### src/rtl/sd_init_ctrl.sv
// SD card identification/initialisation sequencer: drives the transceiver through
// CMD0, CMD8, CMD55/ACMD41, CMD2, CMD3, CMD7, CMD55/ACMD6, then hands over a 4-bit, fast-clock card.
module sd_init_ctrl #(
    parameter int CMD_RETRIES    = 3,
    parameter int ACMD41_POLLS   = 1000,
    parameter int TIMEOUT_CYCLES = 65535
) (
    input  logic        iclk,
    input  logic        irst,
    input  logic        iinit,
    output logic        ostart,
    output logic [5:0]  ocmd_index,
    output logic [31:0] ocmd_arg,
    output logic        osel_clk,
    input  logic        idone,
    input  logic [31:0] iresp,
    input  logic        icrc_fail,
    output logic [15:0] ordca,
    output logic        oready,
    output logic        oerr,
    output logic [2:0]  oerr_code
);

    localparam int RW = $clog2(CMD_RETRIES) + 1;
    localparam int PW = $clog2(ACMD41_POLLS) + 1;
    localparam int TW = $clog2(TIMEOUT_CYCLES) + 1;

    localparam logic [RW-1:0] RETRY_LAST = RW'(CMD_RETRIES - 1);
    localparam logic [PW-1:0] POLL_LAST  = PW'(ACMD41_POLLS - 1);
    localparam logic [TW-1:0] TMO_LAST   = TW'(TIMEOUT_CYCLES - 1);

    typedef enum logic [3:0] {
        S_IDLE, S_C0, S_C8, S_C55A, S_A41, S_C2, S_C3, S_C7, S_C55B, S_A6, S_READY, S_ERROR
    } state_t;

    state_t        state_q, state_d;
    logic          send_q, send_d;
    logic [RW-1:0] retry_q, retry_d;
    logic [PW-1:0] poll_q, poll_d;
    logic [TW-1:0] tmo_q, tmo_d;
    logic [15:0]   rca_q, rca_d;
    logic [2:0]    code_q, code_d;

    logic          fail, ok, crc_chk;
    logic [2:0]    fail_code;
    logic          unused_resp;

    assign unused_resp = ^iresp[15:12];

    always_ff @(posedge iclk) begin
        if (irst) begin
            state_q <= S_IDLE;
            send_q  <= 1'b0;
            retry_q <= '0;
            poll_q  <= '0;
            tmo_q   <= '0;
            rca_q   <= '0;
            code_q  <= '0;
        end else begin
            state_q <= state_d;
            send_q  <= send_d;
            retry_q <= retry_d;
            poll_q  <= poll_d;
            tmo_q   <= tmo_d;
            rca_q   <= rca_d;
            code_q  <= code_d;
        end
    end

    // CMD0 has no response, ACMD41 (R3) and CMD2 (R2) CRCs are not meaningful here
    assign crc_chk = !(state_q inside {S_C0, S_A41, S_C2});

    always_comb begin
        state_d   = state_q;
        send_d    = send_q;
        retry_d   = retry_q;
        poll_d    = poll_q;
        tmo_d     = tmo_q;
        rca_d     = rca_q;
        code_d    = code_q;
        ostart    = 1'b0;
        fail      = 1'b0;
        fail_code = 3'd0;
        ok        = 1'b0;

        case (state_q)
            S_IDLE, S_READY, S_ERROR: begin
                if (iinit) begin
                    state_d = S_C0;
                    send_d  = 1'b1;
                    retry_d = '0;
                    poll_d  = '0;
                    tmo_d   = '0;
                    rca_d   = '0;
                    code_d  = '0;
                end
            end
            default: begin
                if (send_q) begin
                    ostart = 1'b1;
                    send_d = 1'b0;
                    tmo_d  = '0;
                end else if (idone) begin
                    if (icrc_fail && crc_chk) begin
                        fail      = 1'b1;
                        fail_code = 3'd2;
                    end else begin
                        ok = 1'b1;
                    end
                end else if (tmo_q == TMO_LAST) begin
                    // cards that stay silent after CMD0 are still allowed to proceed
                    if (state_q == S_C0) begin
                        ok = 1'b1;
                    end else begin
                        fail      = 1'b1;
                        fail_code = 3'd1;
                    end
                end else begin
                    tmo_d = tmo_q + TW'(1);
                end
            end
        endcase

        if (fail) begin
            send_d = 1'b1;
            tmo_d  = '0;
            if (retry_q >= RETRY_LAST) begin
                state_d = S_ERROR;
                send_d  = 1'b0;
                code_d  = fail_code;
            end else begin
                retry_d = retry_q + RW'(1);
            end
        end

        if (ok) begin
            retry_d = '0;
            tmo_d   = '0;
            send_d  = 1'b1;
            case (state_q)
                S_C0:   state_d = S_C8;
                S_C8: begin
                    if (iresp[11:0] == 12'h1AA) begin
                        state_d = S_C55A;
                    end else begin
                        state_d = S_ERROR;
                        code_d  = 3'd3;
                    end
                end
                S_C55A: state_d = S_A41;
                S_A41: begin
                    if (iresp[31]) begin
                        state_d = S_C2;
                    end else if (poll_q >= POLL_LAST) begin
                        state_d = S_ERROR;
                        code_d  = 3'd4;
                    end else begin
                        poll_d  = poll_q + PW'(1);
                        state_d = S_C55A;
                    end
                end
                S_C2:   state_d = S_C3;
                S_C3: begin
                    rca_d   = iresp[31:16];
                    state_d = S_C7;
                end
                S_C7:   state_d = S_C55B;
                S_C55B: state_d = S_A6;
                S_A6:   state_d = S_READY;
                default: ;
            endcase
            if (state_d inside {S_READY, S_ERROR}) send_d = 1'b0;
        end
    end

    // index/argument decode straight from the state, so they stay stable through WAIT
    always_comb begin
        ocmd_index = 6'd0;
        ocmd_arg   = 32'd0;
        case (state_q)
            S_C8:   begin ocmd_index = 6'd8;  ocmd_arg = 32'h0000_01AA;    end
            S_C55A: begin ocmd_index = 6'd55;                               end
            S_A41:  begin ocmd_index = 6'd41; ocmd_arg = 32'h40FF_8000;    end
            S_C2:   begin ocmd_index = 6'd2;                                end
            S_C3:   begin ocmd_index = 6'd3;                                end
            S_C7:   begin ocmd_index = 6'd7;  ocmd_arg = {rca_q, 16'h0};   end
            S_C55B: begin ocmd_index = 6'd55; ocmd_arg = {rca_q, 16'h0};   end
            S_A6:   begin ocmd_index = 6'd6;  ocmd_arg = 32'h0000_0002;    end
            default: ;
        endcase
    end

    assign osel_clk  = (state_q == S_READY);
    assign oready    = (state_q == S_READY);
    assign oerr      = (state_q == S_ERROR);
    assign oerr_code = code_q;
    assign ordca     = rca_q;

endmodule
### config.mk
export PLATFORM = asap7
export DESIGN_NAME = sd_init_ctrl
export DESIGN_NICKNAME = d
export VERILOG_FILES = /design/src/rtl/sd_init_ctrl.sv
export SDC_FILE = /design/constraint.sdc
export NUM_CORES = 1
export LEC_CHECK = 0
export BUFFER_PORTS_ARGS = -buffer_cell BUFx2_ASAP7_75t_R
export CAP_MARGIN = 20
export CORE_UTILIZATION = 45
export CORNER = WC
export DETAILED_ROUTE_END_ITERATION = 10
export HOLD_SLACK_MARGIN = 3.0
export PLACE_DENSITY = 0.7
export RECOVER_POWER = 100
export SYNTH_ARGS = -nofsm -noshare
export SYNTH_HDL_FRONTEND = slang
export SYNTH_SLANG_ARGS = --single-unit
### constraint.sdc
# times in ps, capacitances in fF
create_clock -name iclk -period 1450 [get_ports iclk]
set_input_delay 435 -clock iclk [delete_from_list [all_inputs] [get_ports iclk]]
set_output_delay 435 -clock iclk [all_outputs]
set_load 2 [all_outputs]
Word level (Yosys, flattened, before mapping):

Index checks and enable logic that the tools add are counted.

* flip-flop bits (word level): 55
* input port bits: 37
* output and inout bits: 61

* add/subtract/negate cells: 3
* $lt $le $gt $ge: 2
* eq/ne operators: 19
* mux-type cells: 66
* reduce and logical (&&, ||, !) cells: 11

Operator list (count)
* case mux 32 bit (4 select lines): 1
* two-way mux 17 bit: 5
* two-way mux 11 bit: 6
* two-way mux 16 bit: 4
* two-way mux 3 bit: 15
* case mux 6 bit (7 select lines): 1
* two-way mux 4 bit: 9
* case mux 4 bit (9 select lines): 1
* == test 4 bit (second input constant): 6
* two-way mux 1 bit: 22
* adder 17 x 1 -> 17 bit (second input constant): 1
* == test 17 x 16 -> 1 bit (second input constant): 1
* == test 4 x 3 -> 1 bit (second input constant): 4
* == test 12 x 9 -> 1 bit (second input constant): 1
* adder 11 x 1 -> 11 bit (second input constant): 1
* greater-or-equal comparator 11 x 10 -> 1 bit (second input constant): 1
* == test 4 x 2 -> 1 bit (second input constant): 2
* case mux 3 bit (2 select lines): 1
* OR reduction 2 bit: 3
* OR reduction 3 bit: 2
* == test 4 x 1 -> 1 bit (second input constant): 1
* logical NOT 4 bit: 1
* inequality test 4 bit (second input constant): 1
* adder 3 x 1 -> 3 bit (second input constant): 1
* 10 further kinds: 10

Longest topological paths before layout:

Gate-level depths: netlist of run 1.

* depth in word-level cells: 15
* mapped depth: 9

Least setup slack after synthesis of run 1:

Ideal clock, no wire load.

* kind: flip-flop to output port
* start: register state_q[2]
* end: output port ocmd_arg[29]
* data arrival time: 406.1 ps
* slack: 608.9 ps
* cell stages (with the launch flop): 7
* buffers on the path: 3
* cells stage by stage: DFFHQNx1 BUFx2 BUFx2 AND2x2 AOI22x1 BUFx2 NOR2x1

* longest elaborated chain between the ends: 3
* elaborated cells between the ends (all ways): 7
* classes of those cells: 5 x eq/ne; 1 x mux; 1 x reduce/logical

RTL lines
* start: declaration: line 36 `state_t state_q, state_d;`
* start signal: assignment: line 60 `state_q <= state_d;`
* == test 4 bit or == test 4 x 3 -> 1 bit (tied branches): line 180 `case (state_q)`
* OR reduction 2 bit (no source line)
* case mux 32 bit (4 select lines) *: line 180
* end: declaration: line 13 `output logic [31:0] ocmd_arg,`

Every way passes the cells marked *; elsewhere a longest branch is shown, timed or not.

Worst setup path after layout of run 1:

* start: register state_q[3]
* end: output port ocmd_index[3]

* longest elaborated chain between the ends: 3
* elaborated cells between the ends (all ways): 10
* classes of those cells: 8 x eq/ne; 1 x mux; 1 x reduce/logical

RTL lines
* == test 4 bit or == test 4 x 2 -> 1 bit (tied branches): line 180
* OR reduction 2 bit (no source line)
* case mux 6 bit (7 select lines) *: line 180
* end: declaration: line 12 `output logic [5:0] ocmd_index,`

Marks and branches as above.

==> impl_metrics.json, run 1 <==
{
  "ant_nets": 0,
  "final_nets": 511,
  "path_delay_family": "simple AND/OR/NAND/NOR gates",
  "grtUsageTotal_pct": 7.40,
  "power_frac_clock_pct": 19.9,
  "viasPerCell": 6.55,
  "wl_m4_um": 105,
  "wl_m3_um": 436,
  "dp_cells": 543,
  "cts_max_level": 2,
  "timing.fmax_mhz": 963,
  "cts_sinks": 55,
  "synth_top_area_share_pct": 32.9,
  "ios": 98,
  "synth_area_leader_cell": "DFFHQNx1",
  "finalCritPeriodShare_pct": 71.6,
  "syn_to_final_growth_pct": 12.7,
  "rsz0062_at_grt": "no",
  "drt-m2-wl_um": 368,
  "maxCapViolations": 0,
  "synth-main-ff-cell": "DFFHQNx1",
  "layout-drive-gt1-share_pct": 34.1,
  "clkTransAtPathRegs_ps": 76,
  "drc": 0,
  "synth_cell_types": 32,
  "hold_violations": 0,
  "gr-max-usage-layer": "M2",
  "cts_tree": "built",
  "clk-insertion-delay-late_ps": 90,
  "cp_max_fo": 13,
  "diodes": 0,
  "cpPeakStageDelay_ps": 153,
  "slowest_stage": "DFFHQNx1",
  "synth_seq_cells": 55,
  "ys.warnings.count": 1,
  "gp_congestion": 0.535,
  "die_x_um": 12.4,
  "pre_cts_ws_ps": 527,
  "combPwrFrac_pct": 29.1,
  "final_cells": 551,
  "cts_setup_buffers": 0,
  "clock_skew_ps": 11.8,
  "tightest_slew_ps": 264,
  "use_m4_pct": 2.37,
  "crit_type": "reg -> out",
  "first_global_vias": 3501,
  "status": "finished clean",
  "setup_slack_ps": 412,
  "setup_tns_ps": 0,
  "ys_async_sr_fraction_pct": 0,
  "seq_power_share_pct": 51.0,
  "start_util_pct": 45.8,
  "fin_util_pct": 51.7,
  "worstSetupEndpointType": "output pin",
  "vias": 3608,
  "p_leak_uw": 0.743,
  "use_m2_pct": 16.9,
  "cp_data_required_time_ps": 1015,
  "period_minus_slack_ps": 1038,
  "switchingPower_uw": 24.1,
  "seq_area_frac_synth_pct": 32.9,
  "worst_ir_drop_vdd_v": 0.000618,
  "crit_top_cell": "INVx1",
  "rows": 38,
  "dieArea_sq_um": 154,
  "synth_cells": 414,
  "cts_root_buffer": "BUFx2",
  "p_sw_share_pct": 32.4,
  "wire_per_inst_um": 1.70,
  "grt_pass1_wl_um": 1550,
  "gr-usage-m3_pct": 14.8,
  "hp-class": "reg -> reg",
  "grt_max_degree": 33,
  "dr.pass1.iters": 3,
  "drv_slew": 0,
  "drt_iter0_drc": 80,
  "synth.most_common_cell": "DFFHQNx1",
  "start_kind": "flip-flop",
  "p_total_uw": 74.4,
  "power_density_mw_per_mm2": 1350,
  "p_int_uw": 49.5,
  "wl_um": 938,
  "netlist_area_sq_um": 48.8,
  "cts_resized": 0,
  "post-dp-hpwl_um": 713,
  "arrival_ps": 603,
  "place.port_buffers": 83,
  "relSlewSlack_pct": 17.5,
  "core_sq_um": 106,
  "synth_area_per_cell_sq_um": 0.118,
  "overflow": 0,
  "clockBufferDepth": 2,
  "path_cells": "INVx1 -> OR4x1 -> INVx1 -> OR2x2 -> BUFx2",
  "synth_area_leaders": "DFFHQNx1, NAND2x1, OR3x1",
  "setup_viol": 0,
  "path_buf_inv": 3,
  "cts_buffers": 5,
  "die-height_um": 12.4,
  "synth_commonest_cells": "DFFHQNx1, INVx1, NAND2x1, OR3x1, BUFx2",
  "cts_hold_buffers": 0
}
-- cell type report --
type                    count  area [sq um]
fillers                   582          51.4
multi-input cells         273          27.6
flip-flops and latches     55          16.0
repair buffers             85          6.20
well taps                  76          2.22
inverters                  44          1.92
clock buffers               6         0.437
tie cells                  10         0.437
clock inverters             2         0.146
-- cell usage in the layout, fill, tap and decap left out, drive strengths merged, types with 2 or more instances in the layout --
master	n
TIELO	10
AO32	2
AO221	2
XOR2	4
OR2	7
OA31	2
AOI21	19
OR3	37
OR4	9
NAND3	2
OA211	7
OA21	22
INV	46
OR5	6
AND3	28
AO21	15
OAI21	20
DFFHQN	55
BUF	91
NAND2	37
AND2	24
NOR2	16
AND4	4
AOI211	4
-- path summary, 6_finish.rpt --
path,from,endpoint,slack (ps),cells past startpoint
worst min register to register,poll_q[10],poll_q[10],92,2
worst max register to register,state_q[3],poll_q[5],764,7
worst min-delay path,poll_q[10],poll_q[10],92,2
worst max-delay path,state_q[3],ocmd_index[3],412,5
-- power groups by stage --
stage          logic [uW]  clock network (uW)  registers (uW)
3_5_place_dp         21.6                   0            39.4
5_1_grt              22.8                16.2            38.1
2_1_floorplan        18.6                   0            38.8
6_report             21.7                14.8            37.9
3_3_place_gp         21.6                   0            39.4
4_1_cts              21.7                15.1            38.0
-- tightest hold or removal path, delay by kind of cell, from the launching register on --
family | cells | cell delay [ps]
AND/OR/NAND/NOR | 1 | 23
buffers and inverters | 1 | 14
flip-flops | 1 | 88
-- stage by stage --
stage,area (sq um),hold slack [ps]
2_1_floorplan,49.2,88.5
3_3_place_gp,54.4,91.6
3_5_place_dp,54.4,94.4
4_1_cts,55.0,92.0
5_1_grt,55.0,93.6
6_report,55.0,91.8
-- metal layers --
layer / part of all wire [%] / vias up
M4: 11 / 39
M2: 39 / 1887
M5: 3.0 / 0
M1: - / 1500
M7: 0 / -
M6: 0 / 0
M3: 46 / 182
-- kinds of logic after synthesis --
logic type	after synthesis	share of synthesized area (%)
buffers and inverters	85	10.5
DFF	55	32.9
xor gates and xnor gates	4	1.32
other	1	0.0897
adders and majority gates	1	0.269
and+or+nand+nor	171	31.9
AOI/OAI and AO/OA	97	23.1
-- sequential cells by signal, indices dropped and copies added, names as in the netlist --
name       count
state_q        4
send_q         1
poll_q        11
oerr_code      3
retry_q        3
ordca         16
tmo_q         17
No activity file was read; power rests on OpenSTA's default activity.
==> run 2: changes to the inputs <==
--- a/config.mk
+++ b/config.mk
@@ -5,13 +5,14 @@
 export SDC_FILE = /design/constraint.sdc
 export NUM_CORES = 1
 export LEC_CHECK = 0
+export ABC_AREA = 1
 export BUFFER_PORTS_ARGS = -buffer_cell BUFx2_ASAP7_75t_R
 export CAP_MARGIN = 20
 export CORE_UTILIZATION = 45
 export CORNER = WC
 export DETAILED_ROUTE_END_ITERATION = 10
 export HOLD_SLACK_MARGIN = 3.0
-export PLACE_DENSITY = 0.7
+export PLACE_DENSITY = 0.69
 export RECOVER_POWER = 100
 export SYNTH_ARGS = -nofsm -noshare
 export SYNTH_HDL_FRONTEND = slang
==> constraint.sdc (replaced) <==
# times in ps, capacitances in fF
create_clock -name iclk -period 970 [get_ports iclk]
set_input_delay 291 -clock iclk [delete_from_list [all_inputs] [get_ports iclk]]
set_output_delay 291 -clock iclk [all_outputs]
set_load 2 [all_outputs]
==> run 2 against run 1 <==
Sequential power is 50% higher. Flip-flop and latch count stayed put. Area after synthesis is 17% higher. Clock power is 82% higher. Combinational power is 120% higher. Global-route usage is 0.098 points higher. Die area is 14% higher. Critical path type unchanged. Largest cell class unchanged. Largest power group unchanged. Highest routed layer unchanged.
==> impl_metrics.json, run 2 <==
{
  "status": "finished clean",
  "grtUsageTotal_pct": 7.50,
  "relSlewSlack_pct": 19.2,
  "synth_commonest_cells": "INVx1, DFFHQNx1, NAND2x1, NOR2x1, AO21x1",
  "die_x_um": 13.2,
  "clockBufferDepth": 2,
  "layout-drive-gt1-share_pct": 29.0,
  "path_delay_family": "buffers and inverters",
  "clk-insertion-delay-late_ps": 89,
  "cpPeakStageDelay_ps": 124,
  "setup_viol": 0,
  "worstSetupEndpointType": "output pin",
  "dieArea_sq_um": 175,
  "setup_slack_ps": 77.4,
  "synth_top_area_share_pct": 28.2,
  "vias": 4120,
  "final_nets": 609,
  "start_util_pct": 46.0,
  "cts_max_level": 2,
  "die-height_um": 13.2,
  "grt_max_degree": 28,
  "arrival_ps": 602,
  "synth_seq_cells": 55,
  "power_density_mw_per_mm2": 2060,
  "overflow": 0,
  "synth_cells": 502,
  "netlist_area_sq_um": 56.9,
  "final_cells": 655,
  "gp_congestion": 0.525,
  "diodes": 0,
  "start_kind": "flip-flop",
  "crit_type": "reg -> out",
  "largest_reg_flops": 17,
  "rows": 41,
  "drv_slew": 0,
  "synth.most_common_cell": "INVx1",
  "cts_buffers": 5,
  "cp_max_fo": 9,
  "ys.warnings.count": 1,
  "timing.fmax_mhz": 1120,
  "worst_ir_drop_vdd_v": 0.00122,
  "fin_util_pct": 51.3,
  "clock_skew_ps": 9.37,
  "viasPerCell": 6.29,
  "cp_data_required_time_ps": 679,
  "tightest_slew_ps": 258,
  "synth_cell_types": 37,
  "wl_um": 1070,
  "synth-main-ff-cell": "DFFHQNx1",
  "cts_sinks": 55,
  "cts_setup_buffers": 0,
  "syn_to_final_growth_pct": 11.4,
  "rsz0062_at_grt": "no",
  "seq_area_frac_synth_pct": 28.2,
  "synth_area_per_cell_sq_um": 0.113,
  "dp_cells": 647,
  "p_leak_uw": 0.807,
  "post-dp-hpwl_um": 841,
  "regMostFlops": "tmo_q",
  "grt_pass1_wl_um": 1780,
  "crit_top_cell": "INVx1",
  "first_global_vias": 3960,
  "place.port_buffers": 83,
  "cts_hold_buffers": 0,
  "wire_per_inst_um": 1.64,
  "final_common_cell": "BUFx2",
  "dr.pass1.iters": 4,
  "path_cells": "INVx1 -> NOR2x1 -> AND2x2 -> INVx1 -> AND2x2 -> INVx1 -> AO21x1 -> BUFx2",
  "maxCapViolations": 0,
  "ant_nets": 0,
  "setup_tns_ps": 0,
  "p_total_uw": 131,
  "drt_iter0_drc": 73,
  "core_sq_um": 124,
  "mostFrequentLayoutCells": "BUFx2, INVx1, DFFHQNx1, NAND2x1, NOR2x1",
  "path_buf_inv": 4,
  "hp-class": "reg -> reg",
  "ios": 98,
  "hold_violations": 0,
  "clkTransAtPathRegs_ps": 47,
  "synth_area_leader_cell": "DFFHQNx1",
  "period_minus_slack_ps": 893,
  "drc": 0,
  "cts_resized": 0,
  "slowest_stage": "DFFHQNx1",
  "cts_root_buffer": "BUFx4",
  "finalCritPeriodShare_pct": 92.0,
  "pre_cts_ws_ps": 207,
  "synth_area_leaders": "DFFHQNx1, NAND2x1, NOR2x1",
  "cts_tree": "built",
  "ys_async_sr_fraction_pct": 0
}
## run 2: layout make-up
type                       instances  area, sq um
inverter                          77         3.44
multi-input combinational        337         34.0
tie                               10        0.437
timing repair buffer              86         6.27
tap                               82         2.39
clock buffer                       7        0.700
fill                             697         60.3
clock inverter                     1        0.102
sequential                        55         16.0
## run 2: metal layers
layer / GRT usage, % / wire (um)
M2: 17.0 / 448
M3: 15.5 / 515
M4: 2.00 / 72
M5: 1.96 / 34
M6: 0 / 0
M7: 0 / 0
## run 2: cells by family after synthesis
logic type / after synthesis / share of synthesized area, %
compound gates: 93 / 16.8
xor+xnor: 8 / 2.25
buf+inv: 109 / 11.2
flops: 55 / 28.2
other cells: 1 / 0.0768
simple gates: 236 / 41.5
## run 2: final timing paths
check                           cells after the start  startpoint  slack [ps]      endpoint
worst min register to register                      2  retry_q[2]          93    retry_q[2]
worst max register to register                     10  state_q[1]         144      tmo_q[8]
worst max-delay path                                8  state_q[2]          77  ocmd_arg[30]
worst min-delay path                                2  retry_q[2]          93    retry_q[2]
## run 2: metrics by stage
step	area (sq um)	hold WS, ps
floorplan	57.3	87.9
global placement	63.1	92.1
finish	63.4	92.8
detailed placement	63.1	91.2
CTS	63.9	93.5
global route	63.4	98.1
## run 2: worst reg2reg max path, stage delays in order, from the launching register on
cell,delay [ps]
DFFHQNx1,135
INVx1,84
NOR2x2,47
AOI21x1,37
INVx1,26
AND3x1,47
NAND2x1,128
AND3x1,107
INVx1,101
AO21x1,76
NOR2x2,19
## run 2: power by group
part	internal, uW	leakage (uW)	switching (uW)	total (uW)
sequential	54.4	0.139	2.34	56.9
combinational	15.9	0.656	30.1	46.7
clock	10.1	0.0128	16.9	27.0
==> run 3: changes to the inputs <==
--- a/config.mk
+++ b/config.mk
@@ -12,6 +12,7 @@
 export CORNER = WC
 export DETAILED_ROUTE_END_ITERATION = 10
 export HOLD_SLACK_MARGIN = 3.0
+export MAX_ROUTING_LAYER = M5
 export PLACE_DENSITY = 0.69
 export RECOVER_POWER = 100
 export SYNTH_ARGS = -nofsm -noshare
==> run 3 against run 2 <==
Clock power is 28% higher. Hold slack better by 0.13 ps. Register-to-register slack hardly changed. Final area is 0.44% higher. Core utilization is 0.22 points higher. Maximum frequency is 2.2% higher. Non-clock buffer count stayed put. Die area stayed put. Via count is 0.19% lower. Sequential share of layout area is 0.11 points lower. Critical path depth stayed put. Critical path type unchanged. Largest power group unchanged.
==> impl_metrics.json, run 3 (synthesized netlist as in run 2, its figures left out) <==
{
  "status": "finished clean",
  "maxCapViolations": 0,
  "drt_iter0_drc": 103,
  "p_leak_uw": 0.815,
  "syn_to_final_growth_pct": 11.9,
  "vias": 4112,
  "regMostFlops": "tmo_q",
  "viasPerCell": 6.28,
  "first_global_vias": 3979,
  "cts_tree": "built",
  "worstSetupEndpointType": "output pin",
  "clk-insertion-delay-late_ps": 88,
  "diodes": 0,
  "gp_congestion": 0.578,
  "hold_ws_ps": 92.9,
  "cts_resized": 0,
  "cts_root_buffer": "BUFx4",
  "cp_data_required_time_ps": 679,
  "final_cells": 655,
  "drv_slew": 0,
  "rows": 41,
  "setup_tns_ps": 0,
  "cp_max_fo": 9,
  "finalCritPeriodShare_pct": 90.0,
  "core_sq_um": 124,
  "die-height_um": 13.2,
  "grtUsageTotal_pct": 9.80,
  "rsz0062_at_grt": "no",
  "ant_nets": 0,
  "post-dp-hpwl_um": 839,
  "cts_max_level": 2,
  "dr.pass1.iters": 3,
  "clkTransAtPathRegs_ps": 49,
  "drc": 0,
  "crit_type": "reg -> out",
  "dp_cells": 647,
  "cts_buffers": 5,
  "clockBufferDepth": 2,
  "period_minus_slack_ps": 873,
  "largest_reg_flops": 17,
  "cts_setup_buffers": 0,
  "final_common_cell": "BUFx2",
  "wire_per_inst_um": 1.65,
  "mostFrequentLayoutCells": "BUFx2, INVx1, DFFHQNx1, NAND2x1, NOR2x1",
  "overflow": 0,
  "setup_viol": 0,
  "die_x_um": 13.2,
  "cts_sinks": 55,
  "power_density_mw_per_mm2": 2170,
  "r2r_slack_ps": 143,
  "worst_ir_drop_vdd_v": 0.00116,
  "dieArea_sq_um": 175,
  "relSlewSlack_pct": 18.3,
  "wl_um": 1080,
  "layout-drive-gt1-share_pct": 28.8,
  "hp-class": "reg -> reg",
  "start_util_pct": 46.0,
  "hold_violations": 0,
  "timing.fmax_mhz": 1140,
  "ios": 98,
  "place.port_buffers": 83,
  "tightest_slew_ps": 262,
  "arrival_ps": 582,
  "grt_max_degree": 28,
  "final_nets": 609,
  "cts_hold_buffers": 0,
  "clock_skew_ps": 7.01,
  "start_kind": "flip-flop",
  "grt_pass1_wl_um": 1780
}
## run 3: cell type report
cell class                 count  area (sq um)
tap                           82          2.39
clock buffer                   7          1.02
fill                         687          60.0
sequential                    55          16.0
inverter                      77          3.44
tie                           10         0.437
clock inverter                 1         0.117
multi-input combinational    337          34.0
timing repair buffer          86          6.27
## run 3: worst paths after layout
kind | from | endpoint | depth (start not counted)
worst min register to register | retry_q[2] | retry_q[2] | 2
worst max register to register | state_q[1] | tmo_q[8] | 10
worst min-delay path | retry_q[2] | retry_q[2] | 2
worst max-delay path | state_q[3] | ocmd_arg[30] | 8
## run 3: stage by stage
stage	cell area (sq um)	power, uW	setup WS, ps	utilization (%)
3_3_place_gp	63.1	107	211	51.0
6_report	63.7	138	96.5	51.5
2_1_floorplan	57.3	103	266	-
3_5_place_dp	63.1	107	206	51.0
5_1_grt	63.7	143	65.4	51.5
4_1_cts	64.2	140	98.8	51.9
## run 3: worst max-delay path, cell delays in order, from the launching register on
cell and delay, ps:
DFFHQNx1 123, INVx1 70, NOR2x2 42, INVx1 26, OR3x1 35, AND2x2 61
INVx1 54, AO21x1 46, BUFx2 34
## run 3: layer usage
metal	up-vias	GRT usage (%)	wire length, um	part of all wire [%]
M7	-	-	0	0
M6	0	-	0	0
M5	0	2.00	35	3.2
M4	44	2.00	82	7.6
M3	199	15.6	521	48
M2	2154	17.0	444	41
M1	1715	-	-	-
## run 3: power by group
| part | internal (uW) | switching, uW | total [uW] |
|---|---|---|---|
| clock network | 16.9 | 17.8 | 34.6 |
| registers | 54.4 | 2.35 | 56.9 |
| logic | 15.8 | 30.0 | 46.4 |
| total | 87.0 | 50.1 | 138 |
